**src/rtl/btb_update_queue.sv**
```systemverilog
// rtl/btb_update_queue.sv - taken-branch update FIFO feeding the BTB write port, with same-PC coalescing
// Optional counters under BTB_UPD_STATS_EN.
module btb_update_queue #(
    parameter int DEPTH = 4,
    parameter int IDX_W = 5,
    parameter int TAG_W = 10,
    parameter int PC_W  = 32
) (
    input  logic                      clock,
    input  logic                      reset,
    input  logic [1:0]                rt_valid,
    input  logic [1:0]                rt_taken,
    input  logic [2*PC_W-1:0]         rt_pc,
    input  logic [2*PC_W-1:0]         rt_target,
    output logic                      rt_ready,
    output logic                      wr_en,
    output logic [IDX_W-1:0]          wr_idx,
    output logic [TAG_W-1:0]          wr_tag,
    output logic [PC_W-1:0]           wr_data,
    output logic [$clog2(DEPTH):0]    count
`ifdef BTB_UPD_STATS_EN
    ,
    output logic [31:0]               stat_writes,
    output logic [31:0]               stat_merges,
    output logic [31:0]               stat_full_cycles
`endif
);
    localparam int PW = $clog2(DEPTH);
    localparam int CW = PW + 1;

    logic [PW-1:0]    head, tail, tail_plus;
    logic [DEPTH-1:0] ent_valid;
    logic [PC_W-1:0]  ent_pc  [DEPTH];
    logic [PC_W-1:0]  ent_tgt [DEPTH];

    logic [PC_W-1:0]  pc0, pc1, tgt0, tgt1;
    logic             pop, cand0, cand1, same_pc, eff0, eff1;
    logic [DEPTH-1:0] hit0, hit1;
    logic             alloc0, alloc1;

    assign pc0  = rt_pc[PC_W-1:0];
    assign pc1  = rt_pc[2*PC_W-1:PC_W];
    assign tgt0 = rt_target[PC_W-1:0];
    assign tgt1 = rt_target[2*PC_W-1:PC_W];

    assign rt_ready = (count <= CW'(DEPTH - 2));
    assign pop      = (count != '0);
    assign cand0    = rt_valid[0] & rt_taken[0] & rt_ready;
    assign cand1    = rt_valid[1] & rt_taken[1] & rt_ready;

    // Equal-PC lanes collapse onto lane 1 so one entry carries the younger target.
    assign same_pc  = cand0 & cand1 & (pc0 == pc1);
    assign eff0     = cand0 & ~same_pc;
    assign eff1     = cand1;

    // The head leaving this cycle is not a merge target; a match there allocates anew.
    always_comb begin
        hit0 = '0;
        hit1 = '0;
        for (int i = 0; i < DEPTH; i++) begin
            hit0[i] = ent_valid[i] && (ent_pc[i] == pc0) && !(pop && (PW'(i) == head));
            hit1[i] = ent_valid[i] && (ent_pc[i] == pc1) && !(pop && (PW'(i) == head));
        end
    end

    assign alloc0    = eff0 & ~(|hit0);
    assign alloc1    = eff1 & ~(|hit1);
    assign tail_plus = tail + PW'(alloc0);

    always_ff @(posedge clock) begin
        if (reset) begin
            head      <= '0;
            tail      <= '0;
            count     <= '0;
            ent_valid <= '0;
        end else begin
            for (int i = 0; i < DEPTH; i++) begin
                if (eff0 && hit0[i]) ent_tgt[i] <= tgt0;
                if (eff1 && hit1[i]) ent_tgt[i] <= tgt1;
            end
            if (pop) begin
                ent_valid[head] <= 1'b0;
                head            <= head + PW'(1);
            end
            if (alloc0) begin
                ent_valid[tail] <= 1'b1;
                ent_pc[tail]    <= pc0;
                ent_tgt[tail]   <= tgt0;
            end
            if (alloc1) begin
                ent_valid[tail_plus] <= 1'b1;
                ent_pc[tail_plus]    <= pc1;
                ent_tgt[tail_plus]   <= tgt1;
            end
            tail  <= tail_plus + PW'(alloc1);
            count <= count + CW'(alloc0) + CW'(alloc1) - CW'(pop);
        end
    end

    assign wr_en   = pop;
    assign wr_data = pop ? ent_tgt[head] : '0;
    assign wr_idx  = pop ? ent_pc[head][IDX_W+1:2] : '0;
    assign wr_tag  = pop ? ent_pc[head][TAG_W+IDX_W+1:IDX_W+2] : '0;

`ifdef BTB_UPD_STATS_EN
    logic [1:0]  merges_now;
    logic [32:0] merge_sum;

    assign merges_now = 2'(eff0 & (|hit0)) + 2'(eff1 & (|hit1)) + 2'(same_pc);
    assign merge_sum  = {1'b0, stat_merges} + 33'(merges_now);

    always_ff @(posedge clock) begin
        if (reset) begin
            stat_writes      <= '0;
            stat_merges      <= '0;
            stat_full_cycles <= '0;
        end else begin
            if (pop && (stat_writes != '1))
                stat_writes <= stat_writes + 32'd1;
            stat_merges <= merge_sum[32] ? '1 : merge_sum[31:0];
            if (!rt_ready && (stat_full_cycles != '1))
                stat_full_cycles <= stat_full_cycles + 32'd1;
        end
    end
`endif

endmodule

```
**config.mk**
```make
export PLATFORM = asap7
export DESIGN_NAME = btb_update_queue
export DESIGN_NICKNAME = d
export VERILOG_FILES = /design/src/rtl/btb_update_queue.sv
export SDC_FILE = /design/constraint.sdc
export NUM_CORES = 1
export LEC_CHECK = 0
export BUFFER_PORTS_ARGS = -buffer_cell BUFx2_ASAP7_75t_R
export CAP_MARGIN = 15
export CORE_UTILIZATION = 60
export CORNER = BC
export CTS_BUF_LIST = BUFx2_ASAP7_75t_R BUFx4_ASAP7_75t_R BUFx8_ASAP7_75t_R
export DETAILED_ROUTE_END_ITERATION = 8
export PLACE_DENSITY = 0.91
export SLEW_MARGIN = 20
export SYNTH_ARGS = -nofsm -noshare
export SYNTH_HDL_FRONTEND = slang
export SYNTH_SLANG_ARGS = --single-unit
```
**constraint.sdc**
```tcl
# times in ps, capacitances in fF
create_clock -name clock -period 480 [get_ports clock]
set_input_delay 96 -clock clock [delete_from_list [all_inputs] [get_ports clock]]
set_output_delay 96 -clock clock [all_outputs]
set_load 0.5 [all_outputs]
```
## Yosys cells after proc, flatten, opt, wreduce, memory -nomap -nowiden

Memories as Yosys holds them, arrays and structs flattened. A register that Yosys moved wholly into a read port is not among the register bits.
Cells that the tools add are included.

| operators by class | value |
|---|---|
| bitwise gates (word level) | 20 |
| equal/unequal tests | 12 |
| reductions and logical operators | 39 |
| order comparisons | 7 |
| muxes and demuxes | 52 |
| $add $sub $neg | 6 |

Operators by type and width:

| cell | number |
|---|---|
| $eq 32x32->1 | 9 |
| $mux 32 | 5 |
| $mux 1 | 33 |
| $logic_and 1x1->1 | 31 |
| $mux 4 | 5 |
| $mux 10 | 1 |
| $and 1x1->1 | 9 |
| $lt 2x3->1 const B | 3 |
| $mux 2 | 4 |
| $or 4x4->4 | 2 |
| $reduce_or 4->1 | 2 |
| $add 3x1->3 | 2 |
| $demux 1 s2 | 3 |
| $ge 2x1->1 const B | 3 |
| $mux 5 | 1 |
| $add 2x1->2 | 2 |
| $and 4x4->4 | 1 |
| $eq 2x2->1 const A | 2 |
| $logic_not 1->1 | 4 |
| $not 4->4 | 1 |
| $or 1x1->1 | 4 |
| $le 3x2->1 const B | 1 |
| $not 1->1 | 3 |
| $reduce_bool 3->1 | 1 |
| other kinds (4) | 4 |

| word-level totals | value |
|---|---|
| word-level logic and storage cells | 142 |
| output and inout bits | 52 |
| memories kept | 2 |
| input bits | 134 |
| bits in writable memories | 256 |
| bits in registers | 11 |

Memories:

| memory | depth | width | read ports | clocked after Yosys merged registers in | write ports | line | RTL |
|---|---|---|---|---|---|---|---|
| ent_pc | 4 | 32 | 5 | 1 | 2 | 33 | `logic [PC_W-1:0] ent_pc [DEPTH];` |
| ent_tgt | 4 | 32 | 1 | 1 | 6 | 34 | `logic [PC_W-1:0] ent_tgt [DEPTH];` |

## Longest topological paths before layout

Gate-level depths: netlist of the first run.

| logic depth | value |
|---|---|
| depth in word-level cells | 14 |
| mapped depth | 15 |
| depth with buffers taken out | 12 |

## Worst setup path after synthesis of the first run

No wires, ideal clock.

| path | value |
|---|---|
| path kind | input -> register |
| start point | in rt_pc[31] |
| end point | reg count[2] |
| data required time | 464.6 ps |
| setup time | 15.4 ps |
| stages on the path | 15 |
| slack | 62.6 ps |
| arrival time | 402.0 ps |
| path through | BUFx3 -> XNOR2x2 -> OR4x1 -> OR4x1 -> OR5x1 -> AND4x2 -> BUFx6f -> AND2x2 -> BUFx2 -> XNOR2x2 -> FAx1 -> INVx1 -> FAx1 -> MAJx2 -> NOR2x1 |

| on the way | value |
|---|---|
| cells in the longest elaborated chain, start to end | 9 |
| elaborated cells on any way between the ends | 22 |
| those cells by class | add/sub (3); eq/ne (5); bitwise (5); reduce/logical (9) |

RTL lines:

| what | line | RTL |
|---|---|---|
| from (decl) | 13 | `input logic [2*PC_W-1:0] rt_pc,` |
| $eq 32x32->1 | 61 | `hit0[i] = ent_valid[i] && (ent_pc[i] == pc0) && !(pop && (PW'(i) == head));` |
| $logic_and 1x1->1 (2 in a row) | 61 |  |
| $reduce_or 4->1 | 66 | `assign alloc0 = eff0 & ~(\|hit0);` |
| $not 1->1 | 66 |  |
| $and 1x1->1 (*) | 66 |  |
| $add 3x1->3 (*) (2 in a row) | 96 | `count <= count + CW'(alloc0) + CW'(alloc1) - CW'(pop);` |
| $sub 3x1->3 (*) | 96 |  |
| to (signal assigned) | 96 |  |
| to (decl) | 20 | `output logic [$clog2(DEPTH):0] count` |

Mark *: on every way between the ends. The rest lies on a longest branch, timed or not.
A chain may end at the register's enable or synchronous reset.

==> impl_metrics.ini, run 1 <==
[status]
outcome = finished clean

[synthesis]
yosys_warnings = 1
avgSynthCellArea_um2 = 0.126
synth_top_area_share_pct = 25.0
async_flop_share_pct = 0
synth-seq-cells = 269
synthFlopType = DFFHQNx1
synth_nets = 2624
synth_seq_area_share_pct = 25.0
ys_types = 46
ys_top_cells_by_area = DFFHQNx1, XNOR2x2, NAND2x1
synth_top_cell_by_area = DFFHQNx1
netlist_area_um2 = 314
syn-instance-count = 2488

[pwr]
sequentialPowerShare_pct = 36.7
p_per_area_nw_per_um2 = 18200
pwr-share-comb_pct = 50.9
cellLeakagePower_nw = 222
p_int_mw = 3.79
p_clk_share_pct = 12.4
p_sw_mw = 2.10
power_mw = 5.89
peakVddDrop_v = 0.00492
swShare_pct = 35.6

[routing]
via_per_inst = 9.42
wl_um = 9290
drt_iter0_drc = 785
first_pass_iters = 4
via_count = 25500
ant_nets = 0
wl_per_cell_um = 3.44
drc_errors = 0

[sta]
maxSlewHeadroom_pct = 22.8
period_share_pct = 88.4
hold_viol = 0
fmax_mhz = 2360
setup_slack_ps = 55.8
tightestPinTransition_ps = 247
fin_tns_setup_ps = 0
setup_violations = 0
period_minus_slack_ps = 424
grt_setup_unrepaired = no
maxSlewViolCount = 0
clock_skew_ps = 5.63

[cells_and_area]
antennaDiodeCount = 0
ff_latch_area_um2 = 78.5
fillers = 2262
stdcell_area_um2 = 324
nets = 2649
utilization_pct = 62.8
multiInputGateArea_um2 = 204
area_growth_pct = 3.46
layout-drive-gt1-share_pct = 40.9

[setup_path]
reg2reg_slack_ps = 56
crit_chain = AND3x1 > INVx2 > AO21x1 > INVx1 > AND4x1 > OR4x1 > OR4x1 > AND2x2 > BUFx6f > OA211x2 > AOI21x1
r2r_start = count[1]
required_ps = 529
arrival_ps = 474
critPathLaunch = count[1]
worst_path_most_repeated_cell = OR4x1
cp_max_fo = 49
cp-end-kind = flip-flop
cp-start-kind = flip-flop
crit_path_top_delay_cell = DFFHQNx1
critPathMaxStageDelay_ps = 56
r2r_end = ent_pc[0][18]
criticalPathCategory = reg2reg
worstRegToRegCells = 11

[global_route]
grtUsageTotal_pct = 17.5
grt_pass1_vias = 22700
overflow = 0
grt_pass1_wl_um = 13300
grt_max_degree = 66

[die]
placementRows = 84
pin_count = 186
dieHeight_um = 24.9
coreArea_um2 = 517
start_util_pct = 60.7
design.die.area_um2 = 618
die_x_um = 24.9

[clock_network]
insertion_delay_ps = 65
cts_buffers = 34
cts_resized = 0
cts.sinks = 269
cts_hold_repair.buffers = 0
ctsHtreeMaxLevel = 2
clkTransAtPathRegs_ps = 13
clk_path_buf_depth = 3
postCtsSetupBuffers = 0
cts_root_buffer = BUFx8
cts_tree = done

[worst_hold_path]
hp-start = ent_tgt[2][31]
hold_class = reg2reg
min_to = ent_tgt[2][31]
whs_path_depth = 1

[placed_design]
place_hpwl_um = 6430
pre_cts_ws_ps = 40.3
numPortBuffers = 185
placed_area_um2 = 316
gp_congestion = 0.698

[job]
drv_cap = 0
-- synthesized netlist by cell type (3+ instances only) --
library cell / instances
NAND2x1: 269
OR4x1: 66
AND3x1: 78
AO22x1: 39
XOR2x2: 105
AO221x1: 35
OR3x1: 10
BUFx12f: 4
BUFx3: 71
OA211x2: 161
OAI22x1: 5
XNOR2x2: 195
OR2x2: 49
BUFx4f: 24
AO211x2: 3
AOI21x1: 66
AND5x1: 6
OA31x2: 3
NOR3x1: 4
AO31x2: 5
OA22x2: 3
BUFx2: 142
AND4x1: 49
AND2x2: 57
AOI22x1: 104
AO32x1: 32
NOR2x1: 34
AO21x1: 136
NAND3x1: 6
OAI21x1: 5
OA21x2: 149
INVx1: 224
DFFHQNx1: 269
XNOR2x1: 40
OR5x1: 21
BUFx6f: 5
-- critical path, delay by kind of cell, from the launching register on --
kind | cells | cell delay [ps]
compound gates | 3 | 90
simple gates | 5 | 151
buf+inv | 3 | 85
flops | 1 | 56
-- placed cells by master (no fill, tap or decap), types with 4 or more instances in the layout --
cell type	n
AOI22x1	104
AO32x1	32
BUFx2	196
XNOR2x1	40
BUFx3	31
XOR2x2	105
DFFHQNx1	268
AO221x1	35
OA211x2	161
XNOR2x2	195
INVx1	224
BUFx6f	19
OR2x2	49
AND2x2	57
NAND2x1	269
OR5x1	21
OAI22x1	5
NOR2x1	34
AOI21x1	66
NAND3x1	6
AND3x1	76
OA21x2	149
BUFx8	38
INVx2	4
OAI21x1	5
OR3x1	10
AND5x1	6
AO21x1	136
OR4x1	66
AO22x1	39
AO31x2	5
NOR3x1	4
AND4x1	47
-- routing by layer --
layer  global-route usage [%]  part of all wire, %  wire length, um
M7                      0.191                 0.12               11
M6                      0.153                 0.28               26
M5                       7.85                  7.2              670
M4                       6.08                   18             1710
M3                       36.3                   48             4460
M2                       34.8                   26             2410
-- worst max path at each step --
stage	cells after the start	slack, ps	end
floorplan	15	63	count[2]
detailed placement	11	40	ent_pc[0][18]
global route	11	57	ent_pc[0][18]
global placement	11	45	ent_tgt[2][8]
CTS	4	74	wr_idx[0]
finish	11	56	ent_pc[0][18]
-- flip-flops by register name (all words and copies together) (netlist names), named ones only --
register / cells
ent_pc: 128
ent_tgt: 128
count: 3
tail: 2
ent_valid: 4
head: 2
-- cell type report --
cell class | instances | area share [%]
clock buffer | 49 | 2.30
clock inverter | 8 | 0.180
inverter | 225 | 3.04
multi-input combinational | 1748 | 62.9
sequential | 269 | 24.2
tap | 168 | 1.51
timing repair buffer | 235 | 5.85
-- through the flow --
stage	cells	hold slack, ps
finish	2702	35.7
global route	2702	36.2
CTS	2702	35.7
detailed placement	2645	35.2
global placement	2645	35.0
floorplan	2488	34.2
-- kinds of logic (layout without fill, tap and decap cells) --
kind of cell	after synthesis	count (layout)	synth area share [%]
fa+ha+maj	3	3	0.172
buf+inv	471	517	9.89
simple gates	656	656	19.5
flops	269	269	25.0
xor+xnor	340	340	17.6
compound gates	749	749	27.9
-- power by group through the flow --
stage / Clock, mW / Combinational, mW / Sequential, mW
finish: 0.729 / 3.00 / 2.16
global route: 0.748 / 3.07 / 2.18
CTS: 0.719 / 2.96 / 2.15
detailed placement: 0 / 2.95 / 2.18
global placement: 0 / 2.90 / 2.17
floorplan: 0 / 2.62 / 2.01
Power figures use the tool's default switching activity.
==> run 2, diff against run 1 <==
Settings changed: CELL_PAD_IN_SITES_DETAIL_PLACEMENT from default to 2, CELL_PAD_IN_SITES_GLOBAL_PLACEMENT from default to 2, CORE_MARGIN from default to 1.5, CORE_UTILIZATION 60 to 41, PLACE_DENSITY 0.91 to 0.94, TNS_END_PERCENT from default to 50.
==> run 2 against run 1 <==
Net effect: worst hold slack got worse by 0.40 ps; non-clock buffer count rose by 13; global-route usage fell by 3.0 points; flip-flop and latch count did not move; routed wire length rose by 26%; largest power group unchanged; clock-buffer cell count rose by 8; critical path depth did not move; first-iteration DRC count fell by 17%; die area rose by 52%; clock power rose by 10%; via count rose by 3.3%; total power rose by 3.5%.
==> impl_metrics.ini, run 2 (synthesis gave the netlist of run 1 again) <==
[sta]
clock_skew_ps = 5.59
fin_tns_setup_ps = 0
tightestPinTransition_ps = 173
hold_viol = 0
grt_setup_unrepaired = no
fmax_mhz = 2180
period_share_pct = 95.4
maxSlewHeadroom_pct = 46.0
period_minus_slack_ps = 458
maxSlewViolCount = 0
setup_violations = 0

[clock_network]
cts_resized = 0
postCtsSetupBuffers = 0
cts_tree = done
cts.sinks = 269
cts_root_buffer = BUFx8
cts_buffers = 36
clkTransAtPathRegs_ps = 12
ctsHtreeMaxLevel = 2
clk_path_buf_depth = 3
cts_hold_repair.buffers = 0
insertion_delay_ps = 67

[die]
pin_count = 186
design.die.area_um2 = 940
die_x_um = 30.7
start_util_pct = 41.7
dieHeight_um = 30.7
placementRows = 101
coreArea_um2 = 752

[routing]
via_count = 26300
drt_iter0_drc = 652
via_per_inst = 9.37
wl_m3_um = 5880
wl_um = 11700
wl_per_cell_um = 4.18
drc_errors = 0
m2Wirelength_um = 3730
first_pass_iters = 4
ant_nets = 0
wl_m4_um = 1580

[setup_path]
arrival_ps = 519
cp_max_fo = 32
criticalPathCategory = reg2reg
required_ps = 541
cp-end-kind = flip-flop
cp-start-kind = flip-flop

[pwr]
power_mw = 6.10
cellLeakagePower_nw = 225
peakVddDrop_v = 0.00492
p_per_area_nw_per_um2 = 18500

[cells_and_area]
area_growth_pct = 5.11
nets = 2664
layout-drive-gt1-share_pct = 41.4
antennaDiodeCount = 0
fillers = 4566
final_cell_mix = NAND2x1, DFFHQNx1, INVx1
stdcell_area_um2 = 330
mostFrequentLayoutCell = NAND2x1
largestRegisters = ent_pc (128), ent_tgt (128), ent_valid (4)

[placed_design]
place_hpwl_um = 8180
gp_congestion = 0.683
placed_area_um2 = 321
numPortBuffers = 185

[global_route]
grt_pass1_wl_um = 16400
grt_util_m3_pct = 31.2
grt_max_degree = 66
grtUsageTotal_pct = 14.5
overflow = 0
grt_use_m2_pct = 30.1
busiest_layer = M3
grt_pass1_vias = 24400
grtUsagem4_pct = 4.62

[job]
drv_cap = 0

[status]
outcome = finished clean

[worst_hold_path]
hold_class = reg2reg
## run 2: cell types whose count changed in the layout (fill, tap and decap cells not counted), sizes merged
cell / previous run / this run
BUF: 284 / 305
INV: 233 / 231
## run 2: layout make-up
cell class,instances,area (um^2),share of cell area (%)
repair buffers,248,20.7,6.28
well taps,253,7.38,2.24
multi-input cells,1748,204,62.0
inverters,225,9.86,2.99
flip-flops and latches,269,78.5,23.8
clock buffers,57,8.44,2.56
clock inverters,6,0.554,0.168
## run 2: routing by layer
layer	up-vias	part of all wire [%]
M1	8660	-
M6	6	0.043
M4	366	13
M5	15	4.5
M7	-	0.034
M3	2354	50
M2	14900	32
## run 2: critical path, cell delays in order (launching register included)
cell	delay (ps)
DFFHQNx1	57
AND3x1	42
INVx2	33
AO21x1	35
INVx1	21
AND4x1	34
AOI211x1	26
OA211x2	52
OR3x1	25
BUFx6f	18
NAND2x1	34
AOI22x1	14
## run 2: path summary, 6_finish.rpt
| check | startpoint | endpoint | slack (ps) | cells after the start |
|---|---|---|---|---|
| hold reg to reg | ent_tgt[2][0] | ent_tgt[2][0] | 35 | 1 |
| setup reg to reg | count[1] | ent_tgt[2][22] | 22 | 11 |
| setup / recovery | count[1] | ent_tgt[2][22] | 22 | 11 |
| hold / removal | ent_tgt[2][0] | ent_tgt[2][0] | 35 | 1 |
## run 2: stage by stage
stage,cells,hold WS [ps],setup WS [ps],util [%]
finish,2806,35.3,22.1,43.8
global route,2806,36.0,43.7,43.8
CTS,2806,35.6,69.1,43.8
detailed placement,2743,35.2,33.6,42.6
global placement,2743,35.0,39.8,42.6
floorplan,2488,34.2,62.6,-
## run 2: power by group
group / internal [mW] / leakage, nW / switching (mW)
Clock: 0.441 / 7.47 / 0.361
Combinational: 1.81 / 176 / 1.30
Sequential: 1.59 / 40.9 / 0.589
Total: 3.85 / 225 / 2.25
